File: config.mk
export PLATFORM = ihp-sg13g2
export DESIGN_NAME = poly_ctrl
export DESIGN_NICKNAME = d
export VERILOG_FILES = /design/src/rtl/poly_ctrl.sv
export SDC_FILE = /design/constraint.sdc
export NUM_CORES = 1
export LEC_CHECK = 0
export BUFFER_PORTS_ARGS = -buffer_cell sg13g2_buf_2
export CORE_MARGIN = 25
export CORE_UTILIZATION = 51
export DETAILED_ROUTE_END_ITERATION = 12
export GPL_ROUTABILITY_DRIVEN = 0
export GPL_TIMING_DRIVEN = 0
export PLACE_DENSITY_LB_ADDON = 0.2
export SLEW_MARGIN = 20
export SYNTH_ARGS = -nofsm -noshare
export SYNTH_HDL_FRONTEND = slang
export SYNTH_SLANG_ARGS = --single-unit
File: constraint.sdc
create_clock -name clk -period 1.1 [get_ports clk]
set_input_delay 0.165 -clock clk [delete_from_list [all_inputs] [get_ports clk]]
set_output_delay 0.165 -clock clk [all_outputs]
set_load 0.01 [all_outputs]
File: src/rtl/poly_ctrl.sv
// poly_ctrl: sequencer for poly_core, running from the full-rate system clock.
//   - Prescaler producing the poly_core enable strobe (poly_enn), one pulse
//     every CLK_DIV clocks.
//   - SKCTL init/flush FSM and AUDCTL 9-bit select. Both are applied only on
//     enable boundaries, so poly_core sees stable controls for a whole period.
//   - RANDOM register read port with a 4-phase req/ack handshake.
//
// Ports:
//   clk, reset_n          system clock, synchronous active-low reset
//   skctl_wr/skctl_data   SKCTL write strobe / data (bits [1:0] used)
//   audctl_wr/audctl_data AUDCTL write strobe / data (bit 7 = 9-bit poly)
//   rnd_req/rnd_ack       RANDOM read handshake (level, 4-phase)
//   rnd_data              captured random byte, valid while rnd_ack = 1
//   poly_rnd              random byte from poly_core
//   poly_enn              enable strobe to poly_core
//   poly_init             init control to poly_core
//   poly_sel9             9-bit poly select to poly_core
//   init_active           1 while the init FSM is in INIT
//
// Optional build macro POLY_CTRL_STEP_EN adds dbg_freeze / dbg_step:
//   freeze stops the prescaler, and each dbg_step rising edge issues one
//   poly_enn pulse. The next cycle is treated as the boundary.

module poly_ctrl #(
  parameter int CLK_DIV   = 16,   // clocks per enable, 2..256
  parameter int FLUSH_LEN = 17    // enables required in INIT before RUN
) (
  input  logic       clk,
  input  logic       reset_n,
  input  logic       skctl_wr,
  input  logic [7:0] skctl_data,
  input  logic       audctl_wr,
  input  logic [7:0] audctl_data,
  input  logic       rnd_req,
  output logic       rnd_ack,
  output logic [7:0] rnd_data,
  input  logic [7:0] poly_rnd,
  output logic       poly_enn,
  output logic       poly_init,
  output logic       poly_sel9,
  output logic       init_active
`ifdef POLY_CTRL_STEP_EN
  ,
  input  logic       dbg_freeze,
  input  logic       dbg_step
`endif
);

  localparam int DW = $clog2(CLK_DIV);
  localparam int FW = $clog2(FLUSH_LEN + 1);
  localparam logic [DW-1:0] LAST = DW'(CLK_DIV - 1);
  localparam logic [FW-1:0] FLEN = FW'(FLUSH_LEN);

  typedef enum logic       {INIT, RUN}           init_st_t;
  typedef enum logic [1:0] {R_IDLE, R_CAP, R_ACK} rd_st_t;

  init_st_t      in_st;
  rd_st_t        rd_st;
  logic [DW-1:0] div_cnt, div_nxt, cnt_nxt;
  logic          enn_nxt, bnd;
  logic [FW-1:0] flush_cnt;
  logic [1:0]    skmode;
  logic          sel9_pend;

  // Only SKCTL[1:0] and AUDCTL[7] are meaningful.
  logic unused_bits;
  assign unused_bits = ^{skctl_data[7:2], audctl_data[6:0]};

`ifdef POLY_CTRL_STEP_EN
  logic step_q, step_bnd;

  always_ff @(posedge clk) begin
    if (!reset_n) begin
      step_q   <= 1'b0;
      step_bnd <= 1'b0;
    end else begin
      step_q   <= dbg_step;
      // The cycle after a stepped pulse acts as the boundary.
      step_bnd <= dbg_freeze & poly_enn;
    end
  end
`endif

  // poly_enn is registered against the next count, so it is high exactly in
  // the cycle where div_cnt == CLK_DIV-1. The boundary is the following cycle.
  always_comb begin
    div_nxt = (div_cnt == LAST) ? '0 : div_cnt + 1'b1;
    cnt_nxt = div_nxt;
    enn_nxt = (div_nxt == LAST);
    bnd     = (div_cnt == '0);
`ifdef POLY_CTRL_STEP_EN
    if (dbg_freeze) begin
      // Parking the counter at 0 means unfreeze resumes from the period start.
      cnt_nxt = '0;
      enn_nxt = dbg_step & ~step_q;
      bnd     = step_bnd;
    end
`endif
  end

  // Prescaler, register capture and init/flush FSM.
  always_ff @(posedge clk) begin
    if (!reset_n) begin
      div_cnt   <= '0;
      poly_enn  <= 1'b0;
      poly_init <= 1'b1;
      poly_sel9 <= 1'b0;
      sel9_pend <= 1'b0;
      skmode    <= 2'b00;
      flush_cnt <= '0;
      in_st     <= INIT;
    end else begin
      div_cnt  <= cnt_nxt;
      poly_enn <= enn_nxt;
      if (skctl_wr)  skmode    <= skctl_data[1:0];
      if (audctl_wr) sel9_pend <= audctl_data[7];
      if (bnd)       poly_sel9 <= sel9_pend;
      case (in_st)
        INIT: begin
          if (poly_enn && flush_cnt != FLEN) flush_cnt <= flush_cnt + 1'b1;
          // skmode is only examined at the boundary, so a 00 write followed
          // by a nonzero write in the same period causes no transition.
          if (bnd && skmode != 2'b00 && flush_cnt == FLEN) begin
            in_st     <= RUN;
            poly_init <= 1'b0;
          end
        end
        RUN: begin
          if (bnd && skmode == 2'b00) begin
            in_st     <= INIT;
            poly_init <= 1'b1;
            flush_cnt <= '0;
          end
        end
        default: begin
          in_st     <= INIT;
          poly_init <= 1'b1;
          flush_cnt <= '0;
        end
      endcase
    end
  end

  assign init_active = (in_st == INIT);

  // RANDOM read: capture one cycle after the request is seen, then raise
  // ack on the following edge and hold the captured data until req drops.
  always_ff @(posedge clk) begin
    if (!reset_n) begin
      rd_st    <= R_IDLE;
      rnd_ack  <= 1'b0;
      rnd_data <= 8'h00;
    end else begin
      case (rd_st)
        R_IDLE: if (rnd_req) rd_st <= R_CAP;
        R_CAP: begin
          rnd_data <= poly_rnd;
          rd_st    <= R_ACK;
        end
        R_ACK: begin
          if (rnd_req) rnd_ack <= 1'b1;
          else begin
            rnd_ack <= 1'b0;
            rd_st   <= R_IDLE;
          end
        end
        default: begin
          rnd_ack <= 1'b0;
          rd_st   <= R_IDLE;
        end
      endcase
    end
  end

endmodule

; Word level (Yosys, flattened, before mapping)
; Index checks and enable logic that the tools add are counted.
[totals]
ff_bits = 27
in_bits = 29
[classes]
addsub = 2
n_eq_ne = 11
n_mux = 15
n_bitwise = 1
n_reduce_logical = 12
[ops]
columns = cell, count
row1 = two-way mux 5 bit, 2
row2 = case mux 5 bit (2 select lines), 1
row3 = "== test 4 bit, second input constant", 2
row4 = "!= test 2 x 1 -> 1 bit, second input constant", 3
row5 = case mux 1 bit (2 select lines), 3
row6 = case mux 2 bit (3 select lines), 1
row7 = AND reduction 2 bit, 3
row8 = "adder 5 x 1 -> 5 bit, second input constant", 1
row9 = "== test 5 bit, second input constant", 1
row10 = two-way mux 1 bit, 5
row11 = "!= test 5 bit, second input constant", 1
row12 = "adder 4 x 1 -> 4 bit, second input constant", 1
row13 = logical AND 1 bit, 4
row14 = logical NOT 2 bit, 2
row15 = logical NOT 4 bit, 1
row16 = two-way mux 2 bit, 2
row17 = two-way mux 4 bit, 1
row18 = "!= test 2 bit, second input constant", 2
row19 = "== test 2 x 1 -> 1 bit, second input constant", 1
row20 = "== test 2 bit, second input constant", 1
row21 = nonzero test 2 bit, 1
row22 = OR reduction 2 bit, 1
row23 = NOT 1 bit, 1

; Logic depth before layout (Yosys ltp)
; Gate-level depths: netlist (run 1).
[depth]
word_depth = 5
ltp_mapped = 5

; Least setup slack after synthesis (run 1)
; OpenSTA, ideal clock, no wires.
[synth_timing]
kind = register -> register
start = reg div_cnt[1]
end = reg in_st
t_arrival_ns = 0.815
path_slack_ns = 0.167
stages_incl_launch_ff = 5
synth_period_minus_slack_ns = 0.933
cell_sequence = dfrbpq_1 nor4_2 and4_1 or2_1 and3_1
[synth_between]
elab_chain_cells = 5
word_cells_on_any_way = 7
[synth_rtl]
columns = item, line
row1 = "start, declared", 59  ; logic [DW-1:0] div_cnt, div_nxt, cnt_nxt;
row2 = "start signal, assigned", 113  ; div_cnt <= cnt_nxt;
row3 = logical NOT 4 bit *, 90  ; bnd = (div_cnt == '0);
row4 = logical AND 1 bit (2 in a row), 123  ; if (bnd && skmode != 2'b00 && flush_cnt == FLEN) begin
row5 = two-way mux 1 bit, 123
row6 = case mux 1 bit (2 select lines) *, 118  ; case (in_st)
row7 = "end signal, assigned", 124  ; in_st <= RUN;
row8 = "end signal, assigned", 130  ; in_st <= INIT;
row9 = "end signal, assigned", 136  ; in_st <= INIT;
row10 = "end, declared", 57  ; init_st_t in_st;
; Mark *: on every way between the ends. The rest lies on a longest branch, timed or not.
; A chain may end at the register's enable or synchronous reset.

; Worst setup path after layout (run 1)
[layout_timing]
start = reg div_cnt[0]
end = reg poly_init
[layout_between]
elab_chain_cells = 5
word_cells_on_any_way = 7
[layout_rtl]
columns = item, line
row1 = logical NOT 4 bit *, 90
row2 = logical AND 1 bit (2 in a row), 123
row3 = != test 2 x 1 -> 1 bit (no source line), --
row4 = AND reduction 2 bit (no source line) *, --
row5 = "end signal, assigned", 125  ; poly_init <= 1'b0;
row6 = "end signal, assigned", 131  ; poly_init <= 1'b1;
row7 = "end signal, assigned", 137  ; poly_init <= 1'b1;
row8 = "end, declared", 39  ; output logic poly_init,
; Marked as above.

==> impl_metrics.ini, run 1 <==
[placement]
pre_cts_ws_ns = -0.170
io_buffers = 27
dp_cells = 188
dp_hpwl_mm = 3.21
dpl-instance-area_um2 = 2740

[die]
rows = 17
dieArea_um2 = 13700
nWellTaps = 0
start_util_pct = 53.6
pin_count = 42
core_region_area_um2 = 4260
die_h_um = 117
die-width_um = 117

[cells_and_area]
nFillCells = 217
drive_gt1_share_pct = 20.4
regArea_um2 = 1320
multi_input_area_um2 = 907
fin_nets = 226
finalNonFillerCells = 196
layout_common_cells = buf_2 (37), dfrbpq_1 (27), tiehi (27)
final_common_cell = buf_2
final_util_pct = 66.2
fin_area_um2 = 2820
num_antenna_cells = 0
area_delta_synth_final_pct = 23.6

[worst_setup_path]
crit_end = poly_init$_SDFFE_PN1P_
crit_required_ns = 1.19
path_delay_family = simple AND/OR/NAND/NOR gates
crit_top_cell = a21oi_1
crit_type = reg2reg
critPathLaunch = div_cnt[0]$_SDFF_PN0_
path_cells = nor4_2 -> buf_2 -> and2_1 -> a21oi_1 -> a21oi_1
cp_slowest_stage_delay_ns = 0.24
reg2reg_slack_ns = 0.14
path_max_fanout = 5
startpoint_type = register
worstReg2RegEnd = poly_init$_SDFFE_PN1P_
critPathBufInv = 1
rr_startpoint = div_cnt[0]$_SDFF_PN0_
slowest_stage = dfrbpq_1
endpoint_kind = register
path_depth = 5
arrival_ns = 1.05
reg2reg_depth = 5

[clocking]
h-tree-depth = 2
clkTransAtPathRegs_ns = 0.08
cts_made_buffers = 5
clock_latency_ns = 0.21
cts_root_buf = buf_2
cts_tree = built
clock_sinks = 27
clockBufferDepth = 2
cts-hold-fix-buffers = 0

[global_route]
grt_use_total_pct = 4.31
use_metal3_pct = 6.42
grt_most_used_layer = Metal2
grt_first_pass_wirelength_mm = 6.52
grt_pass1_vias = 1065
grt-ovfl-total = 0
grt_antenna_before_repair = 0
use_metal4_pct = 0
grt_start_max_net_pins = 9
grtUsagemetal2_pct = 11.4

[yosys]
synth_top_cells_by_area = dfrbpq_1 (58%), a21oi_1 (7.6%), nand2_1 (6.0%), nand2b_1 (6.0%), nor2_1 (2.5%)
synthesis.area_um2 = 2280
avgSynthCellArea_um2 = 17.4
synth_cell_types = 25
synth-seq-area-share_pct = 58.0
netlist_instances = 131
ys_warn_count = 1
synth_top_area_cell = dfrbpq_1
netlist.area_leader.share_pct = 58.0
ys_ff_latch = 27

[sta]
rsz0062_at_grt = no
layout_min_cycle_time_ns = 0.965
fanout_violations = 0
hold_viol_final = 0
fin_worst_skew_ns = 0.00581
post-route-period-util_pct = 87.7
tightest_slew_ns = 0.196
fmax_mhz = 1040
max-slew-margin-rel_pct = 92.2
finalMaxSlewViolations = 0
setup_ws_ns = 0.136
setup_viol_count_final = 0

[route]
vias_per_cell = 5.22
drt-total-wl_mm = 4.05
drtIter0Drc = 82
antenna_left = 0
wl_per_cell_um = 20.7
via_count = 1024
route.detailed.drc = 0
drtPass1Iterations = 4

[power]
finalPower_mw = 1.78
p_leak_nw = 101
power.density_nw_per_um2 = 632
ir_worst_vdd_v = 0.00618

[job]
max-cap-violations = 0

[outcome]
status = finished clean

[min_path]
hp-class = in2reg
==> registers in the layout, indices dropped and copies added, names as in the netlist <==
register,cells
div_cnt,4
sel9_pend,1
poly_enn,1
rnd_ack,1
in_st,1
rnd_data,8
flush_cnt,5
poly_sel9,1
rd_st,2
poly_init,1
skmode,2
==> power breakdown <==
part	internal, mW	total (mW)	switching, mW
sequential	1.35	1.37	0.0164
clock	0.0943	0.289	0.194
combinational	0.0613	0.128	0.0665
==> cell families (layout without fill, tap and decap cells) <==
kind of cell / Yosys count / in the layout / synth area share [%]
and+or+nand+nor: 69 / 69 / 27.7
other: 1 / 27 / 0.318
DFF: 27 / 27 / 58.0
xor gates and xnor gates: 5 / 5 / 3.18
buffers and inverters: 7 / 46 / 2.07
AOI/OAI and AO/OA: 22 / 22 / 8.75
==> layout make-up <==
type	instances	share of cell area (%)
Clock inverter	1	0.193
Clock buffer	5	1.61
Sequential cell	27	46.9
Timing Repair Buffer	33	10.5
Tie cell	27	6.95
Buffer	4	1.09
Inverter	3	0.579
Multi-Input combinational cell	96	32.2
==> timing repair <==
item | 4_1_cts | 5_1_grt
resized for setup | 1 | 3
pin swaps | 2 | 1
setup buffers | 0 | 2
setup endpoints to repair | 2 | 10
==> synth_stat cells, drive strengths merged <==
cell type,number
nor2b,5
nand4,3
and4,2
buf,4
xnor2,2
nand3,5
a21oi,19
nor3,1
dfrbpq,27
nand2,19
and2,2
and3,3
inv,3
nand2b,15
xor2,3
nand3b,2
nor2,8
tiehi,1
nor4,2
or2,1
o21ai,3
or3,1
==> per-layer routing <==
| layer | wire [um] | share of wire (%) |
|---|---|---|
| Metal5 | 0 | 0 |
| Metal4 | 80 | 2.0 |
| Metal3 | 1670 | 41 |
| Metal2 | 2310 | 57 |
==> metrics by stage <==
step,setup TNS (ns),hold slack (ns)
after detailed placement,-1.30,0.266
after global routing,0,0.0931
after floorplan,0,0.246
final,0,0.111
after global placement,0,0.264
after CTS,0,0.101
==> worst min-delay path by stage <==
stage,startpoint,end,slack (ns),depth (start not counted)
after global placement,rd_st[0]$_SDFFE_PN0P_,rd_st[0]$_SDFFE_PN0P_,0.26,1
after CTS,reset_n,in_st$_SDFF_PN0_,0.10,2
after detailed placement,rd_st[0]$_SDFFE_PN0P_,rd_st[0]$_SDFFE_PN0P_,0.27,1
after floorplan,rd_st[0]$_SDFFE_PN0P_,rd_st[0]$_SDFFE_PN0P_,0.25,1
after global routing,reset_n,in_st$_SDFF_PN0_,0.09,2
final,reset_n,in_st$_SDFF_PN0_,0.11,2
(Power assumes the default switching activity.)
==> run 2, diff against run 1 <==
--- a/config.mk
+++ b/config.mk
@@ -5,6 +5,7 @@
 export SDC_FILE = /design/constraint.sdc
 export NUM_CORES = 1
 export LEC_CHECK = 0
+export ABC_AREA = 1
 export BUFFER_PORTS_ARGS = -buffer_cell sg13g2_buf_2
 export CORE_MARGIN = 25
 export CORE_UTILIZATION = 51
==> impl_metrics.ini, run 2 <==
[worst_setup_path]
endpoint_kind = register
crit_type = reg2reg
arrival_ns = 1.00
path_max_fanout = 6
startpoint_type = register
crit_required_ns = 1.18

[cells_and_area]
drive_gt1_share_pct = 26.5
finalNonFillerCells = 204
area_delta_synth_final_pct = 23.0
final_common_cell = buf_2
fin_nets = 234
reg.largest.list = rnd_data (8), flush_cnt (5), div_cnt (4)
largest_reg_flops = 8
layout_common_cells = buf_2 (34), dfrbpq_1 (27), tiehi (27)
largest_register = rnd_data
num_antenna_cells = 0
final_util_pct = 66.0

[die]
dieArea_um2 = 13700
die-width_um = 117
core_region_area_um2 = 4290
rows = 17
pin_count = 42
die_h_um = 117
nWellTaps = 0
start_util_pct = 53.7

[power]
cell_internal_pwr_mw = 1.51
p_sw_share_pct = 15.9
seqPwrFrac_pct = 76.6
share_comb_of_total_power_pct = 7.4
switching_power_uw = 285
p_leak_nw = 105
ir_worst_vdd_v = 0.00431
power.density_nw_per_um2 = 635
power_frac_clock_pct = 16.0

[min_path]
hp-class = in2reg

[placement]
dp_hpwl_mm = 3.25
dp_cells = 196
io_buffers = 28

[global_route]
grt-ovfl-total = 0
grt_pass1_vias = 1054
grt_start_max_net_pins = 9
grt_first_pass_wirelength_mm = 6.45
grt_antenna_before_repair = 0
grt_use_total_pct = 4.27

[yosys]
netlist.area_leader.share_pct = 57.5
synth_cell_types = 22
ys_ff_latch = 27
synth_top_area_cell = dfrbpq_1
synth-seq-area-share_pct = 57.5
synthesis.area_um2 = 2300
ys_warn_count = 1
synth.most_common_cell = dfrbpq_1
synthTopCellsByCount = dfrbpq_1 (27), inv_1 (21), a21oi_1 (18)
synth_top_cells_by_area = dfrbpq_1 (57%), a21oi_1 (7.1%), o21ai_1 (5.5%), inv_1 (5.0%), nand2_2 (3.8%)
avgSynthCellArea_um2 = 16.6
netlist_instances = 139
synthFlopType = dfrbpq_1

[route]
vias_per_cell = 4.94
wl_per_cell_um = 19.7
drtPass1Iterations = 4
drtIter0Drc = 27
routed-wl-metal3_mm = 1.54
via_count = 1008
route.detailed.drc = 0
drt-total-wl_mm = 4.02
wl_metal4_um = 100
antenna_left = 0
metal2_length_mm = 2.38

[clocking]
cts_root_buf = buf_2
clkTransAtPathRegs_ns = 0.08
clock_latency_ns = 0.20
cts_made_buffers = 5
h-tree-depth = 2
cts_tree = built
clock_sinks = 27
clockBufferDepth = 2

[sta]
tightest_slew_ns = 0.198
rsz0062_at_grt = no
fmax_mhz = 1090
fanout_violations = 0
timing.hold.ws_ns = 0.112
layout_min_cycle_time_ns = 0.920
setup_viol_count_final = 0
finalMaxSlewViolations = 0
fin_worst_skew_ns = 0.00772
hold_viol_final = 0
fin_tns_setup_ns = 0
post-route-period-util_pct = 83.6
max-slew-margin-rel_pct = 92.1

[outcome]
status = finished clean

[job]
max-cap-violations = 0
-- run 2: changes by cell type after synthesis, sizes merged, moves of 3 or more --
cell    previous run  this run
nand2b            15         2
and3               3         0
xor2               3         0
nand4              3         0
nor2               8        13
o21ai              3        14
nor3               1         5
inv                3        22
-- run 2: repair_timing --
item                                    4_1_cts  5_1_grt
endpoints found under the setup margin        0        1
setup buffers                                 0        2
hold buffers                                  0        0
resized for setup                             0        0
-- run 2: power groups by stage --
stage,registers [mW],clock network [mW],logic [mW]
6_report,1.38,0.288,0.133
5_1_grt,1.37,0.343,0.151
4_1_cts,1.38,0.298,0.132
3_5_place_dp,1.40,0,0.131
3_3_place_gp,1.40,0,0.124
2_1_floorplan,1.41,0,0.0674
-- run 2: worst paths after layout --
path	startpoint	to	slack, ns	cells after the start
min reg2reg	rd_st[0]$_SDFFE_PN0P_	rd_st[0]$_SDFFE_PN0P_	0.27	1
max reg2reg	flush_cnt[0]$_SDFFE_PN0P_	flush_cnt[1]$_SDFFE_PN0P_	0.18	6
min	rnd_req	rd_st[0]$_SDFFE_PN0P_	0.11	3
max	flush_cnt[0]$_SDFFE_PN0P_	flush_cnt[1]$_SDFFE_PN0P_	0.18	6
-- run 2: per-layer routing --
metal   track usage (%)  vias up  part of all wire, %
Metal1                -      572                    -
Metal3             5.88       14                   38
Metal2             11.6      422                   59
Metal5                0        -                    0
Metal4            0.338        0                  2.5
-- run 2: worst max-delay path, stage by stage (launching register included) --
cell	delay (ns)
dfrbpq_1	0.24
inv_2	0.05
nor2_2	0.05
nand3_1	0.13
nand2_2	0.10
nand3_1	0.13
a21oi_2	0.09
-- run 2: cell families after synthesis --
group | after synthesis | share of synthesized area (%)
flops | 27 | 57.5
buf+inv | 25 | 7.02
other cells | 1 | 0.315
simple gates | 50 | 20.2
compound gates | 36 | 15.0
-- run 2: stage by stage --
stage	power, mW	worst slack (ns)	area, um^2
2_1_floorplan	1.47	0.329	2490
3_3_place_gp	1.53	0.250	2740
3_5_place_dp	1.54	0.117	2770
4_1_cts	1.81	0.0880	2820
5_1_grt	1.87	0.0805	2830
6_report	1.80	0.180	2830
-- run 2: area by class of cell --
class / count / area [um^2]
buffer: 3 / 39.9
sequential: 27 / 1320
clock inverter: 1 / 5.44
tie: 27 / 196
inverter: 22 / 122
fill: 212 / 1460
multi-input combinational: 86 / 809
clock buffer: 5 / 45.4
timing repair buffer: 33 / 290
